**src/rtl/dmem_arbiter_ctrl.sv**
```systemverilog
// rtl/dmem_arbiter_ctrl.sv - two-port round-robin arbiter and access sequencer for the data memory
module dmem_arbiter_ctrl #(
    parameter int WIDTH = 32,
    parameter int DEPTH = 16
) (
    input  logic             clk,
    input  logic             rst,
    input  logic             m0_req_valid,
    output logic             m0_req_ready,
    input  logic             m0_req_we,
    input  logic [1:0]       m0_req_size,
    input  logic             m0_req_signed,
    input  logic [DEPTH-1:0] m0_req_addr,
    input  logic [WIDTH-1:0] m0_req_wdata,
    input  logic             m1_req_valid,
    output logic             m1_req_ready,
    input  logic             m1_req_we,
    input  logic [1:0]       m1_req_size,
    input  logic             m1_req_signed,
    input  logic [DEPTH-1:0] m1_req_addr,
    input  logic [WIDTH-1:0] m1_req_wdata,
    output logic             rsp_valid,
    input  logic             rsp_ready,
    output logic             rsp_id,
    output logic             rsp_err,
    output logic [WIDTH-1:0] rsp_rdata,
    output logic [DEPTH-1:0] mem_addr,
    output logic [WIDTH-1:0] mem_data_in,
    output logic             mem_wr,
    output logic             mem_rd,
    output logic             mem_one_byte,
    output logic             mem_two_bytes,
    output logic             mem_four_bytes,
    input  logic [WIDTH-1:0] mem_data_out,
    output logic             busy
);

    localparam logic [2:0] S_IDLE = 3'd0;
    localparam logic [2:0] S_WR   = 3'd1;
    localparam logic [2:0] S_RD   = 3'd2;
    localparam logic [2:0] S_WAIT = 3'd3;
    localparam logic [2:0] S_CAP  = 3'd4;
    localparam logic [2:0] S_RESP = 3'd5;

    logic [2:0]       state_q;
    logic             last_q;
    logic             id_q;
    logic             we_q;
    logic [1:0]       size_q;
    logic             sgn_q;
    logic [DEPTH-1:0] addr_q;
    logic [WIDTH-1:0] wdata_q;
    logic             err_q;
    logic [WIDTH-1:0] rdata_q;

    logic             idle;
    logic             any_valid;
    logic             grant_id;
    logic             accept;
    logic             sel_we;
    logic [1:0]       sel_size;
    logic             sel_sgn;
    logic [DEPTH-1:0] sel_addr;
    logic [WIDTH-1:0] sel_wdata;
    logic             sel_err;
    logic [WIDTH-1:0] ext_data;
    logic             mem_active;

    // With both ports requesting, the port not granted last wins.
    always_comb begin
        idle      = (state_q == S_IDLE);
        any_valid = m0_req_valid | m1_req_valid;
        grant_id  = (m0_req_valid & m1_req_valid) ? ~last_q : m1_req_valid;
        accept    = idle & any_valid;
        sel_we    = grant_id ? m1_req_we     : m0_req_we;
        sel_size  = grant_id ? m1_req_size   : m0_req_size;
        sel_sgn   = grant_id ? m1_req_signed : m0_req_signed;
        sel_addr  = grant_id ? m1_req_addr   : m0_req_addr;
        sel_wdata = grant_id ? m1_req_wdata  : m0_req_wdata;
        sel_err   = (sel_size == 2'b11)
                  | ((sel_size == 2'b01) & (sel_addr[1:0] == 2'b11))
                  | ((sel_size == 2'b10) & (sel_addr[1:0] != 2'b00));
    end

    assign m0_req_ready = accept & ~grant_id;
    assign m1_req_ready = accept &  grant_id;

    always_comb begin
        case (size_q)
            2'b00:   ext_data = {{(WIDTH-8){sgn_q & mem_data_out[7]}}, mem_data_out[7:0]};
            2'b01:   ext_data = {{(WIDTH-16){sgn_q & mem_data_out[15]}}, mem_data_out[15:0]};
            default: ext_data = mem_data_out;
        endcase
    end

    always_ff @(posedge clk or negedge rst) begin
        if (!rst) begin
            state_q <= S_IDLE;
            last_q  <= 1'b1;
            id_q    <= 1'b0;
            we_q    <= 1'b0;
            size_q  <= 2'b00;
            sgn_q   <= 1'b0;
            addr_q  <= '0;
            wdata_q <= '0;
            err_q   <= 1'b0;
            rdata_q <= '0;
        end else begin
            case (state_q)
                S_IDLE: begin
                    if (accept) begin
                        id_q    <= grant_id;
                        last_q  <= grant_id;
                        we_q    <= sel_we;
                        size_q  <= sel_size;
                        sgn_q   <= sel_sgn;
                        addr_q  <= sel_addr;
                        wdata_q <= sel_wdata;
                        err_q   <= sel_err;
                        rdata_q <= '0;
                        if (sel_err)     state_q <= S_RESP;
                        else if (sel_we) state_q <= S_WR;
                        else             state_q <= S_RD;
                    end
                end
                S_WR:   state_q <= S_RESP;
                S_RD:   state_q <= S_WAIT;
                S_WAIT: state_q <= S_CAP;
                S_CAP: begin
                    rdata_q <= ext_data;
                    state_q <= S_RESP;
                end
                S_RESP: if (rsp_ready) state_q <= S_IDLE;
                default: state_q <= S_IDLE;
            endcase
        end
    end

    // Address and size stay on the bus from the strobe cycle through capture.
    assign mem_active     = (state_q == S_WR) | (state_q == S_RD) | (state_q == S_WAIT) | (state_q == S_CAP);
    assign mem_addr       = mem_active ? addr_q : '0;
    assign mem_data_in    = (state_q == S_WR) ? wdata_q : '0;
    assign mem_wr         = (state_q == S_WR);
    assign mem_rd         = (state_q == S_RD);
    assign mem_one_byte   = mem_active & (size_q == 2'b00);
    assign mem_two_bytes  = mem_active & (size_q == 2'b01);
    assign mem_four_bytes = mem_active & (size_q == 2'b10);

    assign rsp_valid = (state_q == S_RESP);
    assign rsp_id    = rsp_valid & id_q;
    assign rsp_err   = rsp_valid & err_q;
    assign rsp_rdata = rsp_valid ? rdata_q : '0;
    assign busy      = ~idle;

endmodule

```
**config.mk**
```make
export PLATFORM = asap7
export DESIGN_NAME = dmem_arbiter_ctrl
export DESIGN_NICKNAME = d
export VERILOG_FILES = /design/src/rtl/dmem_arbiter_ctrl.sv
export SDC_FILE = /design/constraint.sdc
export NUM_CORES = 1
export LEC_CHECK = 0
export BUFFER_PORTS_ARGS = -buffer_cell BUFx2_ASAP7_75t_R
export CAP_MARGIN = 0
export CORE_MARGIN = 3
export CORE_UTILIZATION = 35
export CORNER = WC
export CTS_CLUSTER_SIZE = 30
export DETAILED_ROUTE_END_ITERATION = 6
export SYNTH_ARGS = -nofsm -noshare
export SYNTH_HDL_FRONTEND = slang
export SYNTH_SLANG_ARGS = --single-unit
```
**constraint.sdc**
```tcl
# times in ps, capacitances in fF
create_clock -name clk -period 561 [get_ports clk]
set_input_delay 112.2 -clock clk [delete_from_list [all_inputs] [get_ports clk]]
set_output_delay 112.2 -clock clk [all_outputs]
set_load 2 [all_outputs]
```
==> impl_metrics.yaml, run 1 <==
outcome:
  status: "finished clean"
floorplanning:
  initial_core_util: 0.3568
  io_pins: 232
  fp.dieH_um: 20.28
  die_area_um2: 411.4
  die_w_um: 20.28
  core_area_um2: 200.2
  core.rowCount: 52
hold_path:
  min_path_type: "in2async"
global_route:
  grt_pass1_wl_um: 3450
  grt_overflow_total: 0
  grt_start_max_net_pins: 58
  grt_pass1_vias: 5674
  grt_usage: 0.06831
clock_tree:
  numCtsBuffers: 9
  cts_tree: "built"
  root_buffer: "BUFx4"
  clockBufferDepth: 2
  hold_buffers: 0
  clk_latency_ps: 94
  clk_pin_slew_ps: 41
  clock_sinks: 89
  h-tree-depth: 3
sta:
  post-route-period-util: 0.9701
  max_freq_ghz: 1.837
  clock_skew_ps: 6.169
  min_period_ps: 544.2
  tightest_slew_ps: 242.9
  slew_violations: 0
  tns_ps: 0
  slew_headroom: 0.2411
  hold_viol: 0
  final-setup-viol-count: 0
place:
  gp_congestion: 0.5465
  dp_cells: 903
  portBuffers: 231
  detailed_place_hpwl_um: 1935
pwr:
  fin_total_pwr_mw: 0.8565
  ir_drop_v: 0.002862
  power.density_mw_per_mm2: 8853
  leakagePower_nw: 962.5
worst_setup_path:
  start_kind: "flop"
  critPathKind: "reg2out"
  worstPathMaxFanout: 18
  reg2regPathDepth: 7
  required_ps: 449
  reg2reg_to: "size_q[1]"
  timing.rr.start: "state_q[0]"
  critPathCaptureType: "output port"
  critPathArrivalTime_ps: 432
  rrSetupSlack_ps: 82
logic_synthesis:
  yosys.cell_types.count: 29
  synth.avg_cell_area_um2: 0.1425
  ys_seq_area_frac: 0.4724
  synth-seq-cells: 89
  synth_xor_area_frac: 0.002246
  syn_area_um2: 71.41
  synthSimpleGateAreaFrac: 0.1588
  synth-adder-area-share: 0.001837
  synth_compound_area_frac: 0.2640
  syn-instance-count: 501
  synth_comb_area_leader: "compound AO/OA/AOI/OAI gates"
  yosysWarningCount: 1
cells_and_area:
  fin_util: 0.4834
  instances_no_fill: 928
  area_growth_pct: 35.48
  antenna_cells: 0
  fin_nets: 960
  drive_gt1_frac: 0.4248
detailed_routing:
  num_vias: 5867
  ant_nets: 0
  vias_per_cell: 6.322
  firstDrtPassIters: 3
  wl_um: 2401
  drc: 0
  drtIter0Drc: 121
  wl_per_cell_um: 2.587
job:
  max_cap_violations: 0
## cell usage in the layout, fill, tap and decap left out, types with 2 or more instances in the layout
| cell type | instances |
|---|---|
| OR2x2 | 2 |
| OAI21x1 | 2 |
| OA211x2 | 25 |
| NOR2x1 | 86 |
| BUFx5 | 2 |
| TIEHIx1 | 89 |
| BUFx10 | 2 |
| AO22x1 | 32 |
| BUFx8 | 2 |
| DFFASRHQNx1 | 89 |
| OA21x2 | 5 |
| AOI21x1 | 20 |
| OAI22x1 | 2 |
| BUFx3 | 15 |
| INVx1 | 92 |
| BUFx6f | 2 |
| BUFx2 | 235 |
| AND3x1 | 3 |
| INVx3 | 3 |
| NAND2x1 | 23 |
| AO222x2 | 31 |
| BUFx4 | 10 |
| NOR2x2 | 2 |
| OR3x1 | 4 |
| AND2x2 | 4 |
| AO21x1 | 31 |
## layout make-up
cell class              instances  area [um2]
well taps                     104       3.033
tie cells                      89       3.893
clock inverters                 3      0.2624
multi-input cells             279       30.59
inverters                      95       4.228
flip-flops and latches         89       33.74
repair buffers                256       19.46
fillers                      1146       103.4
clock buffers                  13       1.545
## metal layers
layer	vias up	global-route usage	routed length (um)
M1	2234	-	-
M2	3107	0.1263	774
M3	387	0.1090	915
M4	139	0.05400	398
M5	0	0.05488	311
M6	0	0	0
M7	-	0	0
## worst max-delay path by stage
stage | startpoint | to | slack (ps) | depth (start not counted)
global route | state_q[1] | m0_req_ready | -1 | 6
floorplan | state_q[1] | rsp_rdata[10] | 89 | 5
finish | state_q[1] | m0_req_ready | 17 | 6
CTS | state_q[1] | rsp_rdata[28] | -9 | 5
global placement | state_q[1] | rsp_rdata[28] | 69 | 5
detailed placement | state_q[1] | mem_addr[6] | 62 | 5
## flip-flops by register name, summed over array words and instances (netlist names)
name / count
err_q: 1
state_q: 3
addr_q: 16
size_q: 2
sgn_q: 1
last_q: 1
wdata_q: 32
id_q: 1
rdata_q: 32
## where the power goes
group	switching (mW)	internal, mW
clock network	0.0505	0.0414
registers	0.0541	0.240
logic	0.245	0.225
total	0.349	0.506
## synth_stat cells
master,count,area [um2]
AND2x2,4,0.3499
AND2x4,1,0.1458
AND3x1,3,0.2624
AND3x2,1,0.1021
AND4x1,1,0.1021
AO211x2,1,0.2333
AO21x1,31,2.712
AO222x2,31,5.424
AO22x1,32,4.199
AOI21x1,20,2.333
BUFx2,31,2.260
BUFx3,3,0.2624
BUFx4f,1,0.1166
BUFx6f,2,0.2916
DFFASRHQNx1,89,33.74
INVx1,93,4.068
INVx3,2,0.1458
MAJx2,1,0.1312
NAND2x1,23,2.012
NOR2x1,87,7.611
NOR2x2,1,0.1458
OA211x2,25,2.916
OA21x2,5,0.5103
OAI21x1,2,0.2333
OAI22x1,2,0.2916
OR2x2,2,0.1750
OR3x1,5,0.4374
TIEHIx1,1,0.04374
XNOR2x2,1,0.1604
## worst max-delay path, cell delays in order, from the launching register on
cell and delay [ps]:
DFFASRHQNx1 109, BUFx3 41, AND3x2 55, INVx3 20, NOR2x2 19, AND2x6 49
BUFx2 42
## metrics by stage
| step | hold WS [ps] | setup WS (ps) | instance area (um2) |
|---|---|---|---|
| 6_report | 41.77 | 16.76 | 96.75 |
| 3_5_place_dp | 86.35 | 61.71 | 93.60 |
| 2_1_floorplan | 69.36 | 89.11 | 75.26 |
| 4_1_cts | 37.54 | -9.051 | 95.60 |
| 5_1_grt | 32.41 | -1.137 | 96.75 |
| 3_3_place_gp | 86.12 | 69.43 | 93.60 |
## kinds of logic after synthesis
family          count (synthesis)
xor+xnor                        1
buf+inv                       132
compound gates                149
other cells                     1
flops                          89
simple gates                  128
fa+ha+maj                       1
## timing repair
| action | in CTS | in global routing |
|---|---|---|
| setup buffers | 1 | 8 |
| pin swaps | 0 | 2 |
| endpoints found under the setup margin | 83 | 81 |
| gates resized for setup | 5 | 24 |
Power figures use the tool's default switching activity.
==> inputs of run 2 (changes only) <==
--- a/config.mk
+++ b/config.mk
@@ -5,6 +5,7 @@
 export SDC_FILE = /design/constraint.sdc
 export NUM_CORES = 1
 export LEC_CHECK = 0
+export ABC_AREA = 1
 export BUFFER_PORTS_ARGS = -buffer_cell BUFx2_ASAP7_75t_R
 export CAP_MARGIN = 0
 export CORE_MARGIN = 3
==> run 2 against run 1 <==
First-iteration DRC count is 26% higher; critical path depth unchanged; global-route usage down 0.21 points; core utilization is 0.54 points lower; clock power fell by 15%; wire length grew 1.6%; largest power group unchanged.
==> impl_metrics.yaml, run 2 <==
worst_setup_path:
  reg2reg_to: "addr_q[15]"
  reg2regPathDepth: 7
  rrSetupSlack_ps: 64
  critPathArrivalTime_ps: 436
  worstPathMaxFanout: 6
  start_kind: "flop"
  critPathKind: "reg2out"
  critPathCaptureType: "output port"
  required_ps: 449
  timing.rr.start: "state_q[0]"
hold_path:
  hold_depth: 3
  min_to: "rdata_q[5]"
  min_path_type: "in2reg"
  worstHoldStart: "mem_data_out[5]"
detailed_routing:
  num_vias: 6125
  dr_wl_m4_um: 467
  wl_per_cell_um: 2.434
  ant_nets: 0
  route.m3.wl_um: 876
  drc: 0
  wl_um: 2439
  firstDrtPassIters: 4
  vias_per_cell: 6.113
  drtIter0Drc: 152
  wl_m2_um: 851
sta:
  rsz0062_at_grt: "true"
  final-setup-viol-count: 0
  tns_ps: 0
  slew_headroom: 0.2526
  slew_violations: 0
  hold_viol: 0
  setup_ws_ps: 12.43
  min_period_ps: 548.6
  clock_skew_ps: 5.960
  tightest_slew_ps: 239.2
  max_freq_ghz: 1.823
  post-route-period-util: 0.9778
logic_synthesis:
  synth.avg_cell_area_um2: 0.1322
  syn_area_um2: 76.27
  yosys-top-cells-count: "121 x INVx1, 89 x DFFASRHQNx1, 81 x AND2x2, 43 x OA21x2, 39 x AO21x1"
  synth_top_cell_by_area: "DFFASRHQNx1"
  yosys-top-cells-area: "DFFASRHQNx1 44%, AND2x2 9.3%, INVx1 6.9%, OAI22x1 6.1%, AO221x1 5.9%"
  yosysTopAreaCellShare: 0.4424
  synth-seq-cells: 89
  synth_flop_cell: "DFFASRHQNx1"
  ys_seq_area_frac: 0.4424
  yosysWarningCount: 1
  yosys.cell_types.count: 23
  synth.most_common_cell: "INVx1"
  async_flop_share: 1.000
  syn-instance-count: 577
cells_and_area:
  antenna_cells: 0
  top_regs: "rdata_q x32, wdata_q x32, addr_q x16"
  drive_gt1_frac: 0.4487
  final_area_um2: 100.5
  instances_no_fill: 1002
  final_common_cell: "BUFx2"
  area_growth_pct: 31.73
  n_fill_cell: 1188
  mostFrequentLayoutCells: "244 x BUFx2, 121 x INVx1, 89 x DFFASRHQNx1, 89 x TIEHIx1, 81 x AND2x2"
  fin_nets: 1034
place:
  detailed_place_hpwl_um: 1981
  dp_cells: 984
  gp_congestion: 0.5359
  portBuffers: 231
  postPlaceCellArea_um2: 98.55
  preCtsSetupSlack_ps: 67.42
clock_tree:
  clock_sinks: 89
  root_buffer: "BUFx4"
  h-tree-depth: 3
  clk_latency_ps: 92
  cts_tree: "built"
  clk_pin_slew_ps: 38
  numCtsBuffers: 9
  clockBufferDepth: 2
floorplanning:
  fp.dieH_um: 20.76
  core_area_um2: 210.2
  io_pins: 232
  die_area_um2: 431.0
  initial_core_util: 0.3629
  core.rowCount: 53
  die_w_um: 20.76
pwr:
  leakagePower_nw: 1060
  power.density_mw_per_mm2: 8978
  fin_total_pwr_mw: 0.9021
  ir_drop_v: 0.002752
global_route:
  grt_pass1_vias: 5852
  grt_start_max_net_pins: 57
  grt_pass1_wl_um: 3530
  grt_overflow_total: 0
  grt_usage: 0.06622
outcome:
  status: "finished clean"
job:
  max_cap_violations: 0
run 2: cell type report:
type | count | area, um2 | area share
Multi-Input combinational cell | 323 | 33.69 | 0.3354
Timing Repair Buffer | 257 | 19.16 | 0.1907
Tap cell | 106 | 3.091 | 0.03076
Sequential cell | 89 | 33.74 | 0.3358
Tie cell | 89 | 3.893 | 0.03875
Clock inverter | 3 | 0.2187 | 0.002177
Inverter | 124 | 5.511 | 0.05485
Clock buffer | 11 | 1.166 | 0.01161
run 2: worst max path at each step:
stage | from | endpoint | slack (ps) | cells past startpoint
final | state_q[0] | mem_four_bytes | 12 | 6
after global routing | state_q[0] | mem_four_bytes | -7 | 6
after CTS | state_q[1] | mem_four_bytes | 1 | 6
after detailed placement | m0_req_valid | err_q | 67 | 10
after global placement | m0_req_valid | err_q | 70 | 10
after floorplan | state_q[1] | mem_addr[10] | 80 | 6
run 2: what timing repair did:
action | CTS | global route
endpoints found under the setup margin | 80 | 80
hold buffers | 0 | 0
endpoints found under the hold margin | 0 | 0
pin swaps | 0 | 0
setup buffers | 3 | 1
resized for setup | 3 | 6
run 2: critical path, cell delays in order (launching register included):
cell         delay, ps
DFFASRHQNx1        105
BUFx3               40
BUFx2               32
OA21x2              46
NAND2x2             32
AND3x1              50
BUFx2               37
run 2: cells by family (layout without fill, tap and decap cells):
group / after synthesis / in the layout / share of synthesized area
compound gates: 176 / 176 / 0.2701
fa+ha+maj: 1 / 1 / 0.001721
simple gates: 146 / 146 / 0.1692
other cells: 1 / 89 / 0.0005735
buf+inv: 164 / 395 / 0.1160
flops: 89 / 89 / 0.4424
run 2: power by group:
group	internal, mW	total, mW	leakage (nW)	switching [mW]
Combinational	0.257	0.541	831	0.283
Clock	0.0305	0.0777	22.3	0.0472
Sequential	0.246	0.283	207	0.0374
run 2: stage by stage:
| step | util | hold WS, ps |
|---|---|---|
| 2_1_floorplan | - | 69.36 |
| 3_3_place_gp | 0.4689 | 80.54 |
| 3_5_place_dp | 0.4689 | 81.30 |
| 4_1_cts | 0.4768 | 35.31 |
| 5_1_grt | 0.4780 | 32.06 |
| 6_report | 0.4780 | 40.34 |
run 2: routing by layer:
metal,vias to the layer above,global-route usage,part of all wire
M7,-,0,0
M6,0,0,0
M5,2,0.04148,0.10
M4,136,0.06177,0.19
M3,420,0.1001,0.36
M2,3160,0.1307,0.35
M1,2407,-,-
==> inputs of run 3 (changes only) <==
--- a/config.mk
+++ b/config.mk
@@ -8,11 +8,14 @@
 export ABC_AREA = 1
 export BUFFER_PORTS_ARGS = -buffer_cell BUFx2_ASAP7_75t_R
 export CAP_MARGIN = 0
+export CELL_PAD_IN_SITES_DETAIL_PLACEMENT = 1
+export CELL_PAD_IN_SITES_GLOBAL_PLACEMENT = 1
 export CORE_MARGIN = 3
 export CORE_UTILIZATION = 35
 export CORNER = WC
 export CTS_CLUSTER_SIZE = 30
 export DETAILED_ROUTE_END_ITERATION = 6
+export PLACE_DENSITY_LB_ADDON = 0.12
 export SYNTH_ARGS = -nofsm -noshare
 export SYNTH_HDL_FRONTEND = slang
 export SYNTH_SLANG_ARGS = --single-unit
==> run 3 against run 2 <==
Sequential cell count did not move; largest power group unchanged; clock power is 12% higher; largest cell class is now multi-input gates; first-iteration DRC count up 44%; sequential share of layout area decreased by 0.33 points; sequential power is essentially flat; worst hold slack got worse by 4.4 ps.
==> impl_metrics.yaml, run 3 (synthesis gave the netlist of run 2 again) <==
detailed_routing:
  dr_wl_m4_um: 421
  ant_nets: 0
  wl_per_cell_um: 2.550
  drc: 0
  wl_m2_um: 813
  vias_per_cell: 6.252
  wl_um: 2565
  route.m3.wl_um: 1060
  num_vias: 6290
  drtIter0Drc: 219
  firstDrtPassIters: 4
clock_tree:
  h-tree-depth: 3
  clk_pin_slew_ps: 43
  cts_tree: "built"
  root_buffer: "BUFx4"
  clockBufferDepth: 2
  clock_sinks: 89
  numCtsBuffers: 9
  clk_latency_ps: 95
worst_setup_path:
  critPathCaptureType: "output port"
  start_kind: "flop"
  critPathKind: "reg2out"
  critPathArrivalTime_ps: 432
  required_ps: 449
  worstPathMaxFanout: 6
pwr:
  power.density_mw_per_mm2: 9152
  ir_drop_v: 0.002552
  leakagePower_nw: 1090
floorplanning:
  io_pins: 232
  die_area_um2: 431.0
  die_w_um: 20.76
  core_area_um2: 210.2
  fp.dieH_um: 20.76
  core.rowCount: 53
  initial_core_util: 0.3629
cells_and_area:
  fin_nets: 1036
  top_regs: "rdata_q x32, wdata_q x32, addr_q x16"
  area_growth_pct: 33.03
  final_common_cell: "BUFx2"
  fin_util: 0.4827
  drive_gt1_frac: 0.4522
  antenna_cells: 0
  instances_no_fill: 1006
  final_area_um2: 101.5
  mostFrequentLayoutCells: "227 x BUFx2, 120 x INVx1, 89 x DFFASRHQNx1, 89 x TIEHIx1, 81 x AND2x2"
global_route:
  gr-usage-m3: 0.1239
  grt_usage: 0.07085
  m2_usage: 0.1248
  grt_pass1_wl_um: 3814
  grt_overflow_total: 0
  grt_pass1_vias: 6441
  grt_start_max_net_pins: 58
  gr-usage-m4: 0.05935
  busiest_layer: "M2"
place:
  preCtsSetupSlack_ps: 58.98
  dp_cells: 982
  postPlaceCellArea_um2: 98.39
  gp_congestion: 0.5617
  detailed_place_hpwl_um: 2093
  portBuffers: 231
job:
  max_cap_violations: 0
sta:
  rsz0062_at_grt: "true"
  slew_headroom: 0.2427
  final-setup-viol-count: 0
  tightest_slew_ps: 242.3
  hold_viol: 0
  clock_skew_ps: 6.895
  setup_ws_ps: 16.52
  whs_ps: 35.89
  max_freq_ghz: 1.837
  post-route-period-util: 0.9705
  min_period_ps: 544.5
  slew_violations: 0
hold_path:
  min_path_type: "in2reg"
outcome:
  status: "finished clean"
-- run 3: cell count changes in the layout (fill, tap and decap cells not counted), moves of 2 or more --
cell,change
BUFx3,+16
BUFx2,-17
BUFx5,+3
INVx5,+2
INVx3,-2
-- run 3: critical path: stages, from the launching register on --
cell	delay (ps)
DFFASRHQNx1	100
BUFx3	40
AND2x2	33
NAND2x1	20
OA21x2	48
NAND2x2	26
AND2x2	38
BUFx3	30
-- run 3: per-layer routing --
metal / vias up / share of wire
M1: 2413 / -
M2: 3339 / 0.32
M3: 378 / 0.41
M4: 160 / 0.16
M5: 0 / 0.10
M6: 0 / 0
M7: - / 0
-- run 3: timing repair --
action / CTS / global route
pin swaps: 0 / 7
endpoints found under the setup margin: 81 / 66
setup buffers: 4 / 5
hold endpoints to repair: 0 / 0
gates cloned: 0 / 0
hold buffers: 0 / 0
gates resized for setup: 8 / 26
-- run 3: cell type report --
type / instances / area, um2
clock buffer: 11 / 1.166
clock inverter: 5 / 0.4811
fill: 1521 / 108.7
inverter: 124 / 5.526
multi-input combinational: 323 / 33.78
sequential: 89 / 33.74
tap: 106 / 3.091
tie: 89 / 3.893
timing repair buffer: 259 / 19.79
-- run 3: path summary, 6_finish.rpt --
kind	to	cells past startpoint	slack, ps	start
max	mem_addr[15]	7	17	state_q[0]
min	rdata_q[6]	3	36	mem_data_out[6]
max reg2reg	wdata_q[0]	8	64	state_q[2]
min reg2reg	rdata_q[21]	1	80	rdata_q[21]
max in group asynchronous	rdata_q[13]	2	347	rst
min in group asynchronous	rdata_q[30]	1	45	rst
-- run 3: metrics by stage --
stage / TNS, ps / power (mW)
2_1_floorplan: 0 / 0.7016
3_3_place_gp: 0 / 0.8231
3_5_place_dp: 0 / 0.8301
4_1_cts: 0 / 0.9236
5_1_grt: -18.87 / 0.9752
6_report: 0 / 0.9286
-- run 3: power breakdown --
group          switching, mW  internal, mW  total, mW
Combinational          0.286         0.270      0.557
Clock                 0.0541        0.0330     0.0871
Sequential            0.0391         0.245      0.285
Total                  0.379         0.548      0.929
